$ cat src/rtl/counter_timer_arbiter.sv
// Round-robin arbiter sharing one N-bit interval counter among R requesters; done pulses lim+1 cycles after grant.
// Define COUNTER_ARB_FIXED_PRIO_EN to freeze the priority pointer at 0 (lowest index always wins).
module counter_timer_arbiter #(
  parameter int N = 6,
  parameter int R = 4
) (
  input  logic           clock,
  input  logic           reset,
  input  logic [R-1:0]   req,
  input  logic [R*N-1:0] limit_flat,
  output logic [R-1:0]   gnt,
  output logic [R-1:0]   done,
  output logic [N-1:0]   count,
  output logic           busy
);
  localparam int IW = $clog2(R);

  typedef enum logic [1:0] {
    S_IDLE = 2'd0,
    S_RUN  = 2'd1,
    S_DONE = 2'd2
  } state_t;

  state_t        state_q, state_d;
  logic [IW-1:0] sel_q, sel_d;
  logic [IW-1:0] ptr_q, ptr_d;
  logic [N-1:0]  lim_q, lim_d;
  logic [N-1:0]  count_q, count_d;
  logic [IW-1:0] pick;
  logic          found;
  logic [IW-1:0] ptr_adv;

  always_comb begin : arb
    pick  = '0;
    found = 1'b0;
    for (int k = 0; k < R; k++) begin
      if (!found && req[(int'(ptr_q) + k) % R]) begin
        pick  = IW'((int'(ptr_q) + k) % R);
        found = 1'b1;
      end
    end
  end

  // Pointer moves just past the requester that finished or gave up the counter.
`ifdef COUNTER_ARB_FIXED_PRIO_EN
  assign ptr_adv = '0;
`else
  assign ptr_adv = (sel_q == IW'(R - 1)) ? '0 : sel_q + 1'b1;
`endif

  always_ff @(posedge clock) begin
    if (reset) begin
      state_q <= S_IDLE;
      sel_q   <= '0;
      ptr_q   <= '0;
      lim_q   <= '0;
      count_q <= '0;
    end else begin
      state_q <= state_d;
      sel_q   <= sel_d;
      ptr_q   <= ptr_d;
      lim_q   <= lim_d;
      count_q <= count_d;
    end
  end

  always_comb begin : next_state
    state_d = state_q;
    sel_d   = sel_q;
    lim_d   = lim_q;
    count_d = count_q;
    ptr_d   = ptr_q;
    case (state_q)
      S_IDLE: begin
        if (found) begin
          state_d = S_RUN;
          sel_d   = pick;
          lim_d   = limit_flat[int'(pick)*N +: N];
          count_d = '0;
        end
      end
      S_RUN: begin
        // Abort takes precedence over reaching the limit.
        if (!req[sel_q]) begin
          state_d = S_IDLE;
          count_d = '0;
          ptr_d   = ptr_adv;
        end else if (count_q == lim_q) begin
          state_d = S_DONE;
        end else begin
          count_d = count_q + 1'b1;
        end
      end
      S_DONE: begin
        state_d = S_IDLE;
        count_d = '0;
        ptr_d   = ptr_adv;
      end
      default: begin
        state_d = S_IDLE;
        count_d = '0;
      end
    endcase
  end

  always_comb begin : outputs
    gnt  = '0;
    done = '0;
    busy = 1'b0;
    if (state_q != S_IDLE) begin
      gnt[sel_q] = 1'b1;
      busy       = 1'b1;
    end
    if (state_q == S_DONE) begin
      done[sel_q] = 1'b1;
    end
  end

  assign count = count_q;

endmodule

$ cat config.mk
export PLATFORM = asap7
export DESIGN_NAME = counter_timer_arbiter
export DESIGN_NICKNAME = d
export VERILOG_FILES = /design/src/rtl/counter_timer_arbiter.sv
export SDC_FILE = /design/constraint.sdc
export NUM_CORES = 1
export LEC_CHECK = 0
export BUFFER_PORTS_ARGS = -buffer_cell BUFx4_ASAP7_75t_R
export CORE_UTILIZATION = 43
export CORNER = TC
export DETAILED_ROUTE_END_ITERATION = 16
export GPL_ROUTABILITY_DRIVEN = 0
export GPL_TIMING_DRIVEN = 0
export PLACE_DENSITY = 0.71
export SKIP_LAST_GASP = 1
export SLEW_MARGIN = 20
export SYNTH_ARGS = -nofsm -noshare
export SYNTH_HDL_FRONTEND = slang
export SYNTH_SLANG_ARGS = --single-unit
$ cat constraint.sdc
# times in ps, capacitances in fF
create_clock -name clock -period 250 [get_ports clock]
set_input_delay 12.5 -clock clock [delete_from_list [all_inputs] [get_ports clock]]
set_output_delay 12.5 -clock clock [all_outputs]
set_load 2 [all_outputs]
* Yosys cells after proc, flatten, opt, wreduce, memory -nomap -nowiden
Cells that the tools add are included.
** Word-level totals
- Word-level logic and storage cells :: 83
- Output and inout port bits :: 15
- Input port bits :: 30
- Flip-flop bits (word level) :: 18
** Cells by class
- Mux-type cells :: 37
- Reduce and logical (&&, ||, !) cells :: 17
- Shifts and indexed selects :: 1
- Bitwise operators :: 3
- $mul :: 1
- $lt $le $gt $ge :: 6
- $add $sub $neg :: 5
- Equal/unequal tests :: 8
** Operators by type and width (count)
- $shiftx 24x6->6 :: 1
- $mux 2 :: 9
- $mux 6 :: 3
- $mux 1 :: 14
- $lt 3x4->1 const B :: 3
- $pmux 6 s2 :: 1
- $bmux 1 s2 :: 5
- $mux 4 :: 2
- $pmux 2 s2 :: 2
- $reduce_and 2->1 :: 4
- $add 6x1->6 const B :: 1
- $eq 6x6->1 :: 1
- $lt 2x3->1 const B :: 2
- $ne 3x3->1 const B :: 2
- $reduce_or 2->1 :: 3
- $add 2x1->2 const B :: 2
- $add 2x2->2 const B :: 2
- $eq 2x2->1 const B :: 2
- $logic_and 1x1->1 :: 4
- $mul 2x2->4 const B :: 1
- $ne 2x2->1 const B :: 2
- $reduce_bool 2->1 :: 2
- $and 1x1->1 const A :: 3
- $logic_not 1->1 :: 3
- 4 further kinds :: 4

* Logic depth before layout (Yosys ltp)
Gate-level depths: netlist of run 1.
- Depth after elaboration :: 16
- Gate-level depth with buffers :: 7
- Gate-level depth less buffers :: 6

* Least setup slack after synthesis of run 1
No wires, ideal clock.
- Path kind :: register -> register
- From :: register state_q[1]
- To :: register count_q[5], in the netlist count[5]
- Stages on the path, launching flop included :: 7
- Slack :: -8.2 ps
- Data required time :: 244.9 ps
- Arrival :: 253.1 ps
- Buffers on the path :: 0
- Setup time :: 5.1 ps
- Clock period less this slack :: 258.2 ps
- Cell sequence :: DFFHQNx1 -> NAND2x2 -> NOR2x2 -> OR4x1 -> AO21x2 -> OR4x1 -> AND3x2
** Between the ends
- Cells in the longest elaborated chain, start to end :: 3
- Elaborated cells between the ends (all ways) :: 6
- Those cells by class :: 3 x eq/ne; 1 x mux; 2 x reduce/logical
** RTL lines
- from (decl) :: line 24 : state_t state_q, state_d;
- from (signal assigned) :: line 59 : state_q <= state_d;
- $eq 2x1->1 or $logic_not 2->1 (tied branches) :: line 73 : case (state_q)
- $ne 3x3->1 (no source line) or $ne 2x2->1 (tied branches)
- $reduce_and 2->1 (no source line)
- to (signal assigned) :: line 63 : count_q <= count_d;
- to (decl) :: line 28 : logic [N-1:0] count_q, count_d;
Parallel ways exist; a longest one is shown, timed or not.
A chain may end at the register's enable or synchronous reset.

* Final worst setup path of run 1
- From :: register ptr_q[0]
- To :: register lim_q[4]
** Between the ends
- Cells in the longest elaborated chain, start to end :: 14
- Elaborated cells between the ends (all ways) :: 31
- Those cells by class :: 3 x add/sub; 1 x mul; 1 x shift; 19 x mux; 7 x reduce/logical
** RTL lines
- from (decl) :: line 26 : logic [IW-1:0] ptr_q, ptr_d;
- from (signal assigned) :: line 61 : ptr_q <= ptr_d;
- $add 2x1->2 or $bmux 1 s2 (tied branches) :: line 37, 38
- $bmux 1 s2 or $mux 1 (tied branches) :: line 37 : if (!found && req[(int'(ptr_q) + k) % R]) begin
- $mux 1 (not written as such) :: line 37
- $mux 1 (not written as such) or $logic_not 1->1 (tied branches) :: line 37
- $logic_and 1x1->1 :: line 37
- $mux 1 :: line 37
- $logic_not 1->1 :: line 37
- $logic_and 1x1->1 :: line 37
- $mux 1 :: line 37
- $logic_not 1->1 :: line 37
- $logic_and 1x1->1 :: line 37
- $mux 2 :: line 37
- $mul 2x2->4 :: line 78 : lim_d = limit_flat[int'(pick)*N +: N];
- $shiftx 24x6->6 :: line 78
- to (signal assigned) :: line 62 : lim_q <= lim_d;
- to (decl) :: line 27 : logic [N-1:0] lim_q, lim_d;
Parallel ways exist; a longest one is shown, timed or not. The select of a mux whose other input is x is not followed.

==> metrics.md, run 1 <==
| Metric | Value |
|---|---|
| Area contributors post-synth | DFFHQNx1 (27%), OA211x2 (9.6%), AND2x2 (7.6%), AO21x1 (6.7%), AND3x1 (5.4%) |
| Port bufs | 44 |
| Slowest-stage cell, CP | DFFHQNx1 |
| Setup TNS | -24.28 ps |
| WHS Path Cells | 4 |
| FF-to-FF End | lim_q[4] |
| Int Pwr | 0.2364 mW |
| Yosys top cell area share | 0.2699 |
| Min Hold Slack | 11.11 ps |
| H-tree depth | 1 |
| Initial Util | 0.4483 |
| Synthesis Warnings | 1 |
| Worst hold start | reset |
| Layout Utilization | 0.6230 |
| TritonCTS Buffers | 3 |
| Critical path arrival | 303 ps |
| Die W | 8.725 µm |
| Final slew viol count | 0 |
| Die Ht | 8.725 µm |
| Final Cycle Share | 1.034 |
| Critical path launch point type | flip-flop |
| Final #Nets | 254 |
| Die area | 76.13 µm² |
| Final WS setup | -8.486 ps |
| DRT iter0 DRCs | 25 |
| Status | finished with violations |
| CP required | 295 ps |
| I/O pin cnt | 45 |
| M3 routed WL | 202 µm |
| Total congestion overflow | 0 |
| Final hold vios | 0 |
| CP endpoint kind | flip-flop |
| Failing checks | setup timing |
| Number of global-route vias before repair | 1621 |
| Post-route total power | 0.3607 mW |
| RSZ-0062 raised after global routing | true |
| Seq/Total Area, Yosys | 0.2699 |
| Switching part of the total | 0.3446 |
| Critical Path Fanout Max | 6 |
| Slew headroom | 0.7654 |
| Setup CP Type | flip-flop to flip-flop |
| Reg-to-reg slack, setup | -8 ps |
| Worst-skew pair later-pin latency | 47 ps |
| P&R area growth vs syn | 38.98% |
| M4 wire length | 31 µm |
| Mapped Avg Cell Area | 0.1201 µm² |
| Post-place setup slack | -20.88 ps |
| Vias/cell | 6.247 |
| Yosys reg bits | 18 |
| Clock-pin slew on the worst setup and hold paths | 33 ps |
| Clock skew | 4.376 ps |
| FF-to-FF Start | ptr_q[0] |
| Detail Placement HPWL | 334.6 µm |
| Worst-Margin Slew | 75.08 ps |
| Max IR drop VDD | 0.002871 V |
| CTS Sinks | 18 |
| Final setup fails | 4 |
| Most frequent CP cell | OA211x2 |
| Clock root buffer | BUFx2 |
| Comb power frac | 0.535 |
| Share of layout cells above drive strength 1 | 0.5605 |
| Syn Inst Count | 162 |
| Top delay family on crit path | compound AO/OA/AOI/OAI gates |
| Most frequent cells in the layout | BUFx4 (44), DFFHQNx1 (18), AND2x2 (17) |
| Row cnt | 24 |
| Worst-path cell chain | NAND2x1, OA211x2, OR2x2, AO221x1, OA211x2, OA21x2 |
| Antenna viol nets, final | 0 |
| Final WL | 411 µm |
| Max Freq | 3869 MHz |
| Hold Path Class | primary input to flip-flop |
| Worst min-delay path endpoint | state_q[0] |
| Diode count | 0 |
| Lkg Pwr | 26.32 nW |
| Clock tree buffer depth | 2 |
| Core Footprint | 43.39 µm² |
| Post-Syn Nets | 192 |
| Overall Global Routing Usage | 0.06831 |
| Clock group share of total power | 0.131 |
| Largest area contributor in the netlist | DFFHQNx1 |
| Routed vias | 1693 |
| Max cap viols | 0 |
| Avg WL per Cell | 1.517 µm |
| Largest net degree at the start of global routing | 11 |
| Switching Power | 0.1243 mW |
| First-pass DRT Iterations | 2 |
| CP Launch Point | ptr_q[0] |
| First-pass GRT wire length | 685 µm |
| Seq pwr share | 0.334 |
| # fillers | 254 |
| Cell area power density | 13340 nW/µm² |
| WL M2 | 150 µm |
| Commonest non-fill, non-tap cell in the layout | BUFx4 |
| Distinct cells, synth | 31 |
| Buffers and inverters on the worst path | 0 |
| Slowest Stage Delay on Critical Path | 72 ps |
| Mapped Area | 19.45 µm² |
| CTS tree | done |
| DRC errors left | 0 |
| Fin crit period | 258.5 ps |
| Reg2reg path depth | 6 |
## synth_stat cells, drive strengths merged
master and count:
AND2 17, AND3 14, AND4 1, AO21 16
AO221 3, AO222 3, AO31 1, AOI21 2
AOI221 1, BUF 5, DFFHQN 18, INV 17
NAND2 10, NOR2 10, NOR3 1, OA21 7
OA211 16, OAI21 3, OR2 3, OR3 3
OR4 4, XNOR2 6, XOR2 1
## through the flow
| stage | instances | instance area, µm² |
|---|---|---|
| 3_5_place_dp | 254 | 25.49 |
| 4_1_cts | 271 | 27.08 |
| 5_1_grt | 271 | 27.03 |
| 3_3_place_gp | 254 | 25.49 |
| 2_1_floorplan | 162 | 19.60 |
| 6_report | 271 | 27.03 |
## layer usage
metal / global-route usage / up-vias
M7: 0 / -
M6: 0 / 0
M5: 0.03816 / 2
M4: 0.02413 / 24
M3: 0.1389 / 90
M2: 0.1319 / 878
M1: - / 699
## how the worst max path moves through the flow
stage	to	depth (start not counted)
3_3_place_gp	lim_q[2]	5
5_1_grt	lim_q[4]	6
3_5_place_dp	lim_q[2]	5
2_1_floorplan	lim_q[1]	6
6_report	lim_q[4]	6
4_1_cts	lim_q[4]	6
## flip-flops by register name, summed over array words and instances, names as in the netlist
name / cells
state_q: 2
sel_q: 2
count: 6
ptr_q: 2
lim_q: 6
## kinds of logic after synthesis
group,Yosys count,synth area share
compound gates,52,0.3073
buf+inv,22,0.05922
flops,18,0.2699
xor+xnor,7,0.05847
simple gates,63,0.3051
## worst min-delay path, stage by stage
cell     delay (ps)
BUFx2            13
BUFx4            24
BUFx2            19
AOI21x1           7
## power groups by stage
| stage | Sequential, mW | Combinational, mW | Clock (mW) |
|---|---|---|---|
| after CTS | 0.120 | 0.197 | 0.0478 |
| after floorplan | 0.124 | 0.145 | 0 |
| after detailed placement | 0.125 | 0.179 | 0 |
| final | 0.120 | 0.193 | 0.0472 |
| after global placement | 0.125 | 0.178 | 0 |
| after global routing | 0.122 | 0.201 | 0.0503 |
## timing repair
| action | CTS | global route |
|---|---|---|
| hold buffers | 2 | 0 |
| cloned | 1 | 0 |
| endpoints found under the hold margin | 1 | 0 |
| gates resized for setup | 2 | 1 |
| setup endpoints to repair | 8 | 9 |
| pin swaps | 8 | 9 |
| setup buffers | 10 | 1 |
## final cells by class
class	instances	area, µm²	share of cell area
sequential	18	5.249	0.1942
inverter	17	0.7582	0.02805
buffer	4	0.3937	0.01456
timing repair buffer	57	5.599	0.2071
clock buffer	4	0.3353	0.01241
tap	48	1.400	0.05178
multi-input combinational	123	13.30	0.4919
Power figures use the tool's default switching activity.
==> run 2: changes to the inputs <==
- CAP_MARGIN: default -> 30
- CORE_UTILIZATION: 43 -> 47
- PLACE_DENSITY: 0.71 -> 0.76
==> metrics.md, run 2 (same netlist as run 1, synthesis figures left out) <==
| Metric | Value |
|---|---|
| Status | finished with violations |
| Failing checks | setup timing |
| First-pass DRT Iterations | 2 |
| Die Ht | 8.432 µm |
| Slowest-stage cell, CP | DFFHQNx1 |
| Critical Path Fanout Max | 6 |
| DRT iter0 DRCs | 50 |
| CP Depth | 6 |
| Post-place setup slack | -20.74 ps |
| Worst-Margin Slew | 74.21 ps |
| First-pass GRT wire length | 682 µm |
| Reg2reg path depth | 6 |
| Share of layout cells above drive strength 1 | 0.5664 |
| Avg WL per Cell | 1.555 µm |
| I/O pin cnt | 45 |
| Number of global-route vias before repair | 1657 |
| Layout Utilization | 0.6898 |
| Final Cycle Share | 1.038 |
| Clock tree buffer depth | 2 |
| CTS Sinks | 18 |
| Max IR drop VDD | 0.004057 V |
| Antenna viol nets, final | 0 |
| Fin crit period | 259.6 ps |
| Buffers and inverters on the worst path | 0 |
| Most frequent CP cell | OA211x2 |
| Initial Util | 0.4915 |
| Clock root buffer | BUFx2 |
| Most frequent cells in the layout | BUFx4 (44), DFFHQNx1 (18) |
| Final WL | 423 µm |
| Detail Placement HPWL | 328.3 µm |
| Area of the multi-input gates | 13.36 µm² |
| Total congestion overflow | 0 |
| Final #Nets | 258 |
| Hold Path Class | primary input to flip-flop |
| Die area | 71.10 µm² |
| Final hold vios | 0 |
| Worst-path cell chain | NAND2x1, OA211x2, OR2x2, AO221x1, OA211x2, OA21x2 |
| Die W | 8.432 µm |
| Cell area power density | 13290 nW/µm² |
| Clock skew | 4.283 ps |
| Post-route total power | 0.3629 mW |
| Max Freq | 3852 MHz |
| Vias/cell | 6.246 |
| Max cap viols | 0 |
| Port bufs | 44 |
| Critical path arrival | 302 ps |
| Final setup fails | 4 |
| Row cnt | 23 |
| Diode count | 0 |
| CP endpoint kind | flip-flop |
| Overall Global Routing Usage | 0.07441 |
| P&R area growth vs syn | 40.33% |
| CTS tree | done |
| CP required | 292 ps |
| Lkg Pwr | 27.00 nW |
| H-tree depth | 1 |
| Final slew viol count | 0 |
| Slew headroom | 0.7681 |
| Total area of sequential cells | 5.249 µm² |
| Commonest non-fill, non-tap cell in the layout | BUFx4 |
| Placed insts | 252 |
| Final WS setup | -9.587 ps |
| Setup CP Type | flip-flop to flip-flop |
| Clock-pin slew on the worst setup and hold paths | 31 ps |
| # fillers | 224 |
| Top delay family on crit path | compound AO/OA/AOI/OAI gates |
| Routed vias | 1699 |
| Critical path launch point type | flip-flop |
| RSZ-0062 raised after global routing | true |
| Core Footprint | 39.57 µm² |
| Min Hold Slack | 13.57 ps |
| Worst-skew pair later-pin latency | 45 ps |
| WHS Path Cells | 4 |
| Non-filler cells, final | 272 |
| Slowest Stage Delay on Critical Path | 70 ps |
| Largest net degree at the start of global routing | 11 |
| DRC errors left | 0 |
| TritonCTS Buffers | 3 |
==> run 2: cell count changes in the layout (fill, tap and decap cells not counted), sizes merged <==
cell,before,now
BUF,65,68
==> run 2: layer usage <==
metal  vias up  global-route usage  wire (µm)  share of wire
M1         706                   -          -              -
M5           0             0.03277         22          0.052
M2         886              0.1501        152           0.36
M7           -                   0          0              0
M4          24             0.02341         29          0.069
M3          83              0.1561        219           0.52
M6           0                   0          0              0
==> run 2: layout make-up <==
cell class | count | share of cell area
sequential | 18 | 0.1923
clock buffer | 3 | 0.008013
timing repair buffer | 61 | 0.2190
inverter | 17 | 0.02778
multi-input combinational | 123 | 0.4893
buffer | 4 | 0.01442
tap | 46 | 0.04915
==> run 2: worst paths after layout <==
check | slack [ps] | start | to
setup / recovery | -10 | ptr_q[0] | lim_q[2]
hold reg to reg | 75 | count[2] | count[2]
hold / removal | 14 | reset | state_q[0]
setup reg to reg | -10 | ptr_q[0] | lim_q[2]
==> run 2: through the flow <==
step	setup TNS [ps]	cell area [µm²]
final	-29.44	27.29
after global routing	-59.96	27.29
after CTS	-21.46	26.90
after detailed placement	-106.5	25.43
after global placement	-74.10	25.43
after floorplan	-4.491	19.60
==> run 2: power by group <==
part	leakage (nW)	total, mW	switching, mW	internal, mW
registers	4.02	0.120	0.0122	0.108
logic	22.8	0.205	0.0891	0.116
clock network	0.205	0.0377	0.0251	0.0126
==> run 2: timing repair <==
item	CTS	global route
setup buffers	10	5
pin swaps	5	10
setup endpoints to repair	9	14
gates resized for setup	2	3
gates cloned	1	0
hold buffers	2	0
hold endpoints to repair	1	0
==> run 2: worst reg2reg max path: cells and delay by family, from the launching register on <==
family	cells	stage delay [ps]
AO/OA/AOI/OAI	4	138
flip-flops	1	70
AND/OR/NAND/NOR	2	49
==> run 3: changes to the inputs <==
- ABC_AREA: default -> 1
- CORE_MARGIN: default -> 3
- CORE_UTILIZATION: 47 -> 51
- PLACE_DENSITY: 0.76 -> 0.78
==> metrics.md, run 3 <==
| Metric | Value |
|---|---|
| Status | finished with violations |
| Failing checks | setup timing |
| FF-to-FF Start | ptr_q[0] |
| Slew headroom | 0.7997 |
| Layout Utilization | 0.7193 |
| Vias/cell | 5.958 |
| Buffers and inverters on the worst path | 3 |
| Slowest Stage Delay on Critical Path | 59 ps |
| First-pass GRT wire length | 966 µm |
| Syn Inst Count | 240 |
| RSZ-0062 raised after global routing | true |
| M3 routed WL | 240 µm |
| Distinct cells, synth | 29 |
| Post-place setup slack | -74.61 ps |
| Total area of sequential cells | 5.278 µm² |
| Critical Path End | lim_q[2] |
| Placed insts | 335 |
| Avg WL per Cell | 1.645 µm |
| Critical path arrival | 340 ps |
| Setup CP Type | flip-flop to flip-flop |
| Diode count | 0 |
| Reg2reg path depth | 13 |
| Die W | 13.43 µm |
| CP endpoint kind | flip-flop |
| Worst-skew pair later-pin latency | 45 ps |
| Slowest-stage cell, CP | DFFHQNx1 |
| Hold Path Class | primary input to flip-flop |
| # fillers | 277 |
| Commonest non-fill, non-tap cell in the layout | BUFx4 |
| Largest net degree at the start of global routing | 11 |
| CTS tree | done |
| Synthesis Warnings | 1 |
| CP required | 281 ps |
| Final #Nets | 341 |
| CP Launch Point | ptr_q[0] |
| Final WL | 594 µm |
| Total congestion overflow | 0 |
| Max Freq | 3240 MHz |
| DRC errors left | 0 |
| Die Ht | 13.43 µm |
| Post-Syn Nets | 270 |
| Non-filler cells, final | 361 |
| Area of the multi-input gates | 21.51 µm² |
| Final hold vios | 0 |
| Min Hold Slack | 9.631 ps |
| Most common cell in the netlist | NOR2x1 |
| Area contributors post-synth | DFFHQNx1 (19%), NOR2x1 (12%), AOI21x1 (12%), OAI21x1 (9.5%), NAND2x1 (7.5%) |
| Row cnt | 26 |
| M4 wire length | 87 µm |
| WL M2 | 234 µm |
| Initial Util | 0.5424 |
| TritonCTS Buffers | 3 |
| Max cap viols | 0 |
| H-tree depth | 1 |
| Post-route total power | 0.9378 mW |
| Most frequent cells in the layout | BUFx4 (43), NOR2x1 (30), AOI21x1 (28) |
| Antenna viol nets, final | 0 |
| Final WS setup | -58.69 ps |
| FF-to-FF End | lim_q[2] |
| CP Depth | 13 |
| Clock skew | 3.735 ps |
| Fin crit period | 308.7 ps |
| Lkg Pwr | 35.28 nW |
| Design Area, Final | 37.35 µm² |
| Routed vias | 2151 |
| Overall Global Routing Usage | 0.04040 |
| Clock-pin slew on the worst setup and hold paths | 29 ps |
| Largest area contributor in the netlist | DFFHQNx1 |
| Critical path launch point type | flip-flop |
| Mapped Area | 28.17 µm² |
| Clock tree buffer depth | 2 |
| Mapped Avg Cell Area | 0.1174 µm² |
| CTS Sinks | 18 |
| DRT iter0 DRCs | 8 |
| Number of global-route vias before repair | 2158 |
| Most frequent CP cell | NAND2x2 |
| First-pass DRT Iterations | 2 |
| Share of layout cells above drive strength 1 | 0.4531 |
| Yosys top cell area share | 0.1863 |
| Reg-to-reg slack, setup | -59 ps |
| Core Footprint | 51.93 µm² |
| Final Cycle Share | 1.235 |
| WHS Path Cells | 5 |
| Final slew viol count | 0 |
| Top delay family on crit path | simple AND/OR/NAND/NOR gates |
| Port bufs | 43 |
| Setup TNS | -690.7 ps |
| Ys flop type | DFFHQNx1 |
| I/O pin cnt | 45 |
| Yosys reg bits | 18 |
| Seq/Total Area, Yosys | 0.1863 |
| Dpl cell area | 34.67 µm² |
| Final setup fails | 17 |
| Die area | 180.4 µm² |
| Worst-path cell chain | BUFx6f, BUFx12f, NAND2x2, NAND2x2, NOR2x2, OAI21x1, NAND2x1, NAND2x2, BUFx12f, NAND3x1, NAND2x1, AOI21x1, AOI21x1 |
| Synth cell count leaders | NOR2x1 (38), AOI21x1 (28), NAND2x1 (24) |
| P&R area growth vs syn | 32.61% |
| Cell area power density | 25110 nW/µm² |
| Critical Path Fanout Max | 10 |
| Max IR drop VDD | 0.007128 V |
| Fraction of registers with async set or reset after synthesis | 0 |
| Detail Placement HPWL | 516.5 µm |
| Worst-Margin Slew | 64.11 ps |
| Clock root buffer | BUFx2 |
==> run 3: cell count changes after synthesis, moves of 3 or more <==
cell / delta
AO222x2: -3
NOR2x2: +6
OAI21x1: +20
NOR2x1: +29
NAND2x1: +15
NAND3x1: +9
XOR2x2: +4
INVx1: +4
AND3x1: -4
AOI21x1: +26
OA211x2: -15
NAND2x2: +5
AO221x1: -3
AO21x1: -6
==> run 3: worst min path at each step <==
| stage | startpoint | to | slack (ps) |
|---|---|---|---|
| floorplan | limit_flat[21] | lim_q[3] | 34 |
| global placement | reset | ptr_q[0] | 50 |
| detailed placement | reset | ptr_q[0] | 49 |
| CTS | limit_flat[23] | lim_q[5] | 9 |
| global route | limit_flat[12] | lim_q[0] | 8 |
| finish | limit_flat[23] | lim_q[5] | 10 |
==> run 3: layout make-up <==
type                    instances  share of cell area
flip-flops and latches         18              0.1413
inverters                      24             0.03279
repair buffers                 66              0.1756
well taps                      52             0.04059
multi-input cells             191              0.5757
clock buffers                   3            0.005855
plain buffers                   7             0.02810
==> run 3: logic make-up (layout without fill, tap and decap cells) <==
| kind of cell | Yosys count | count (layout) | share of synthesized area |
|---|---|---|---|
| xor+xnor | 8 | 8 | 0.04555 |
| flops | 18 | 18 | 0.1863 |
| simple gates | 115 | 115 | 0.4208 |
| compound gates | 68 | 68 | 0.2723 |
| buf+inv | 31 | 100 | 0.07505 |
==> run 3: metal layers <==
layer,track usage,up-vias,share of wire
M1,-,923,-
M2,0.08619,1112,0.39
M3,0.06853,93,0.40
M4,0.02766,23,0.15
M5,0.01650,0,0.052
M6,0,0,0
M7,0,-,0
==> run 3: power breakdown <==
group	internal [mW]	switching, mW
logic	0.326	0.429
clock network	0.0126	0.0253
registers	0.126	0.0187
==> run 3: what timing repair did <==
item / 4_1_cts / 5_1_grt
endpoints found under the setup margin: 18 / 20
setup buffers: 19 / 3
endpoints found under the hold margin: 4 / 0
gates resized for setup: 9 / 2
pin swaps: 20 / 11
hold buffers: 1 / 0
==> run 3: worst register-to-register path, stage by stage, from the launching register on <==
cell and delay, ps:
DFFHQNx1 59, BUFx6f 26, BUFx12f 23, NAND2x2 12, NAND2x2 20, NOR2x2 17, OAI21x1 19, NAND2x1 17
NAND2x2 23, BUFx12f 25, NAND3x1 13, NAND2x1 15, AOI21x1 14, AOI21x1 13
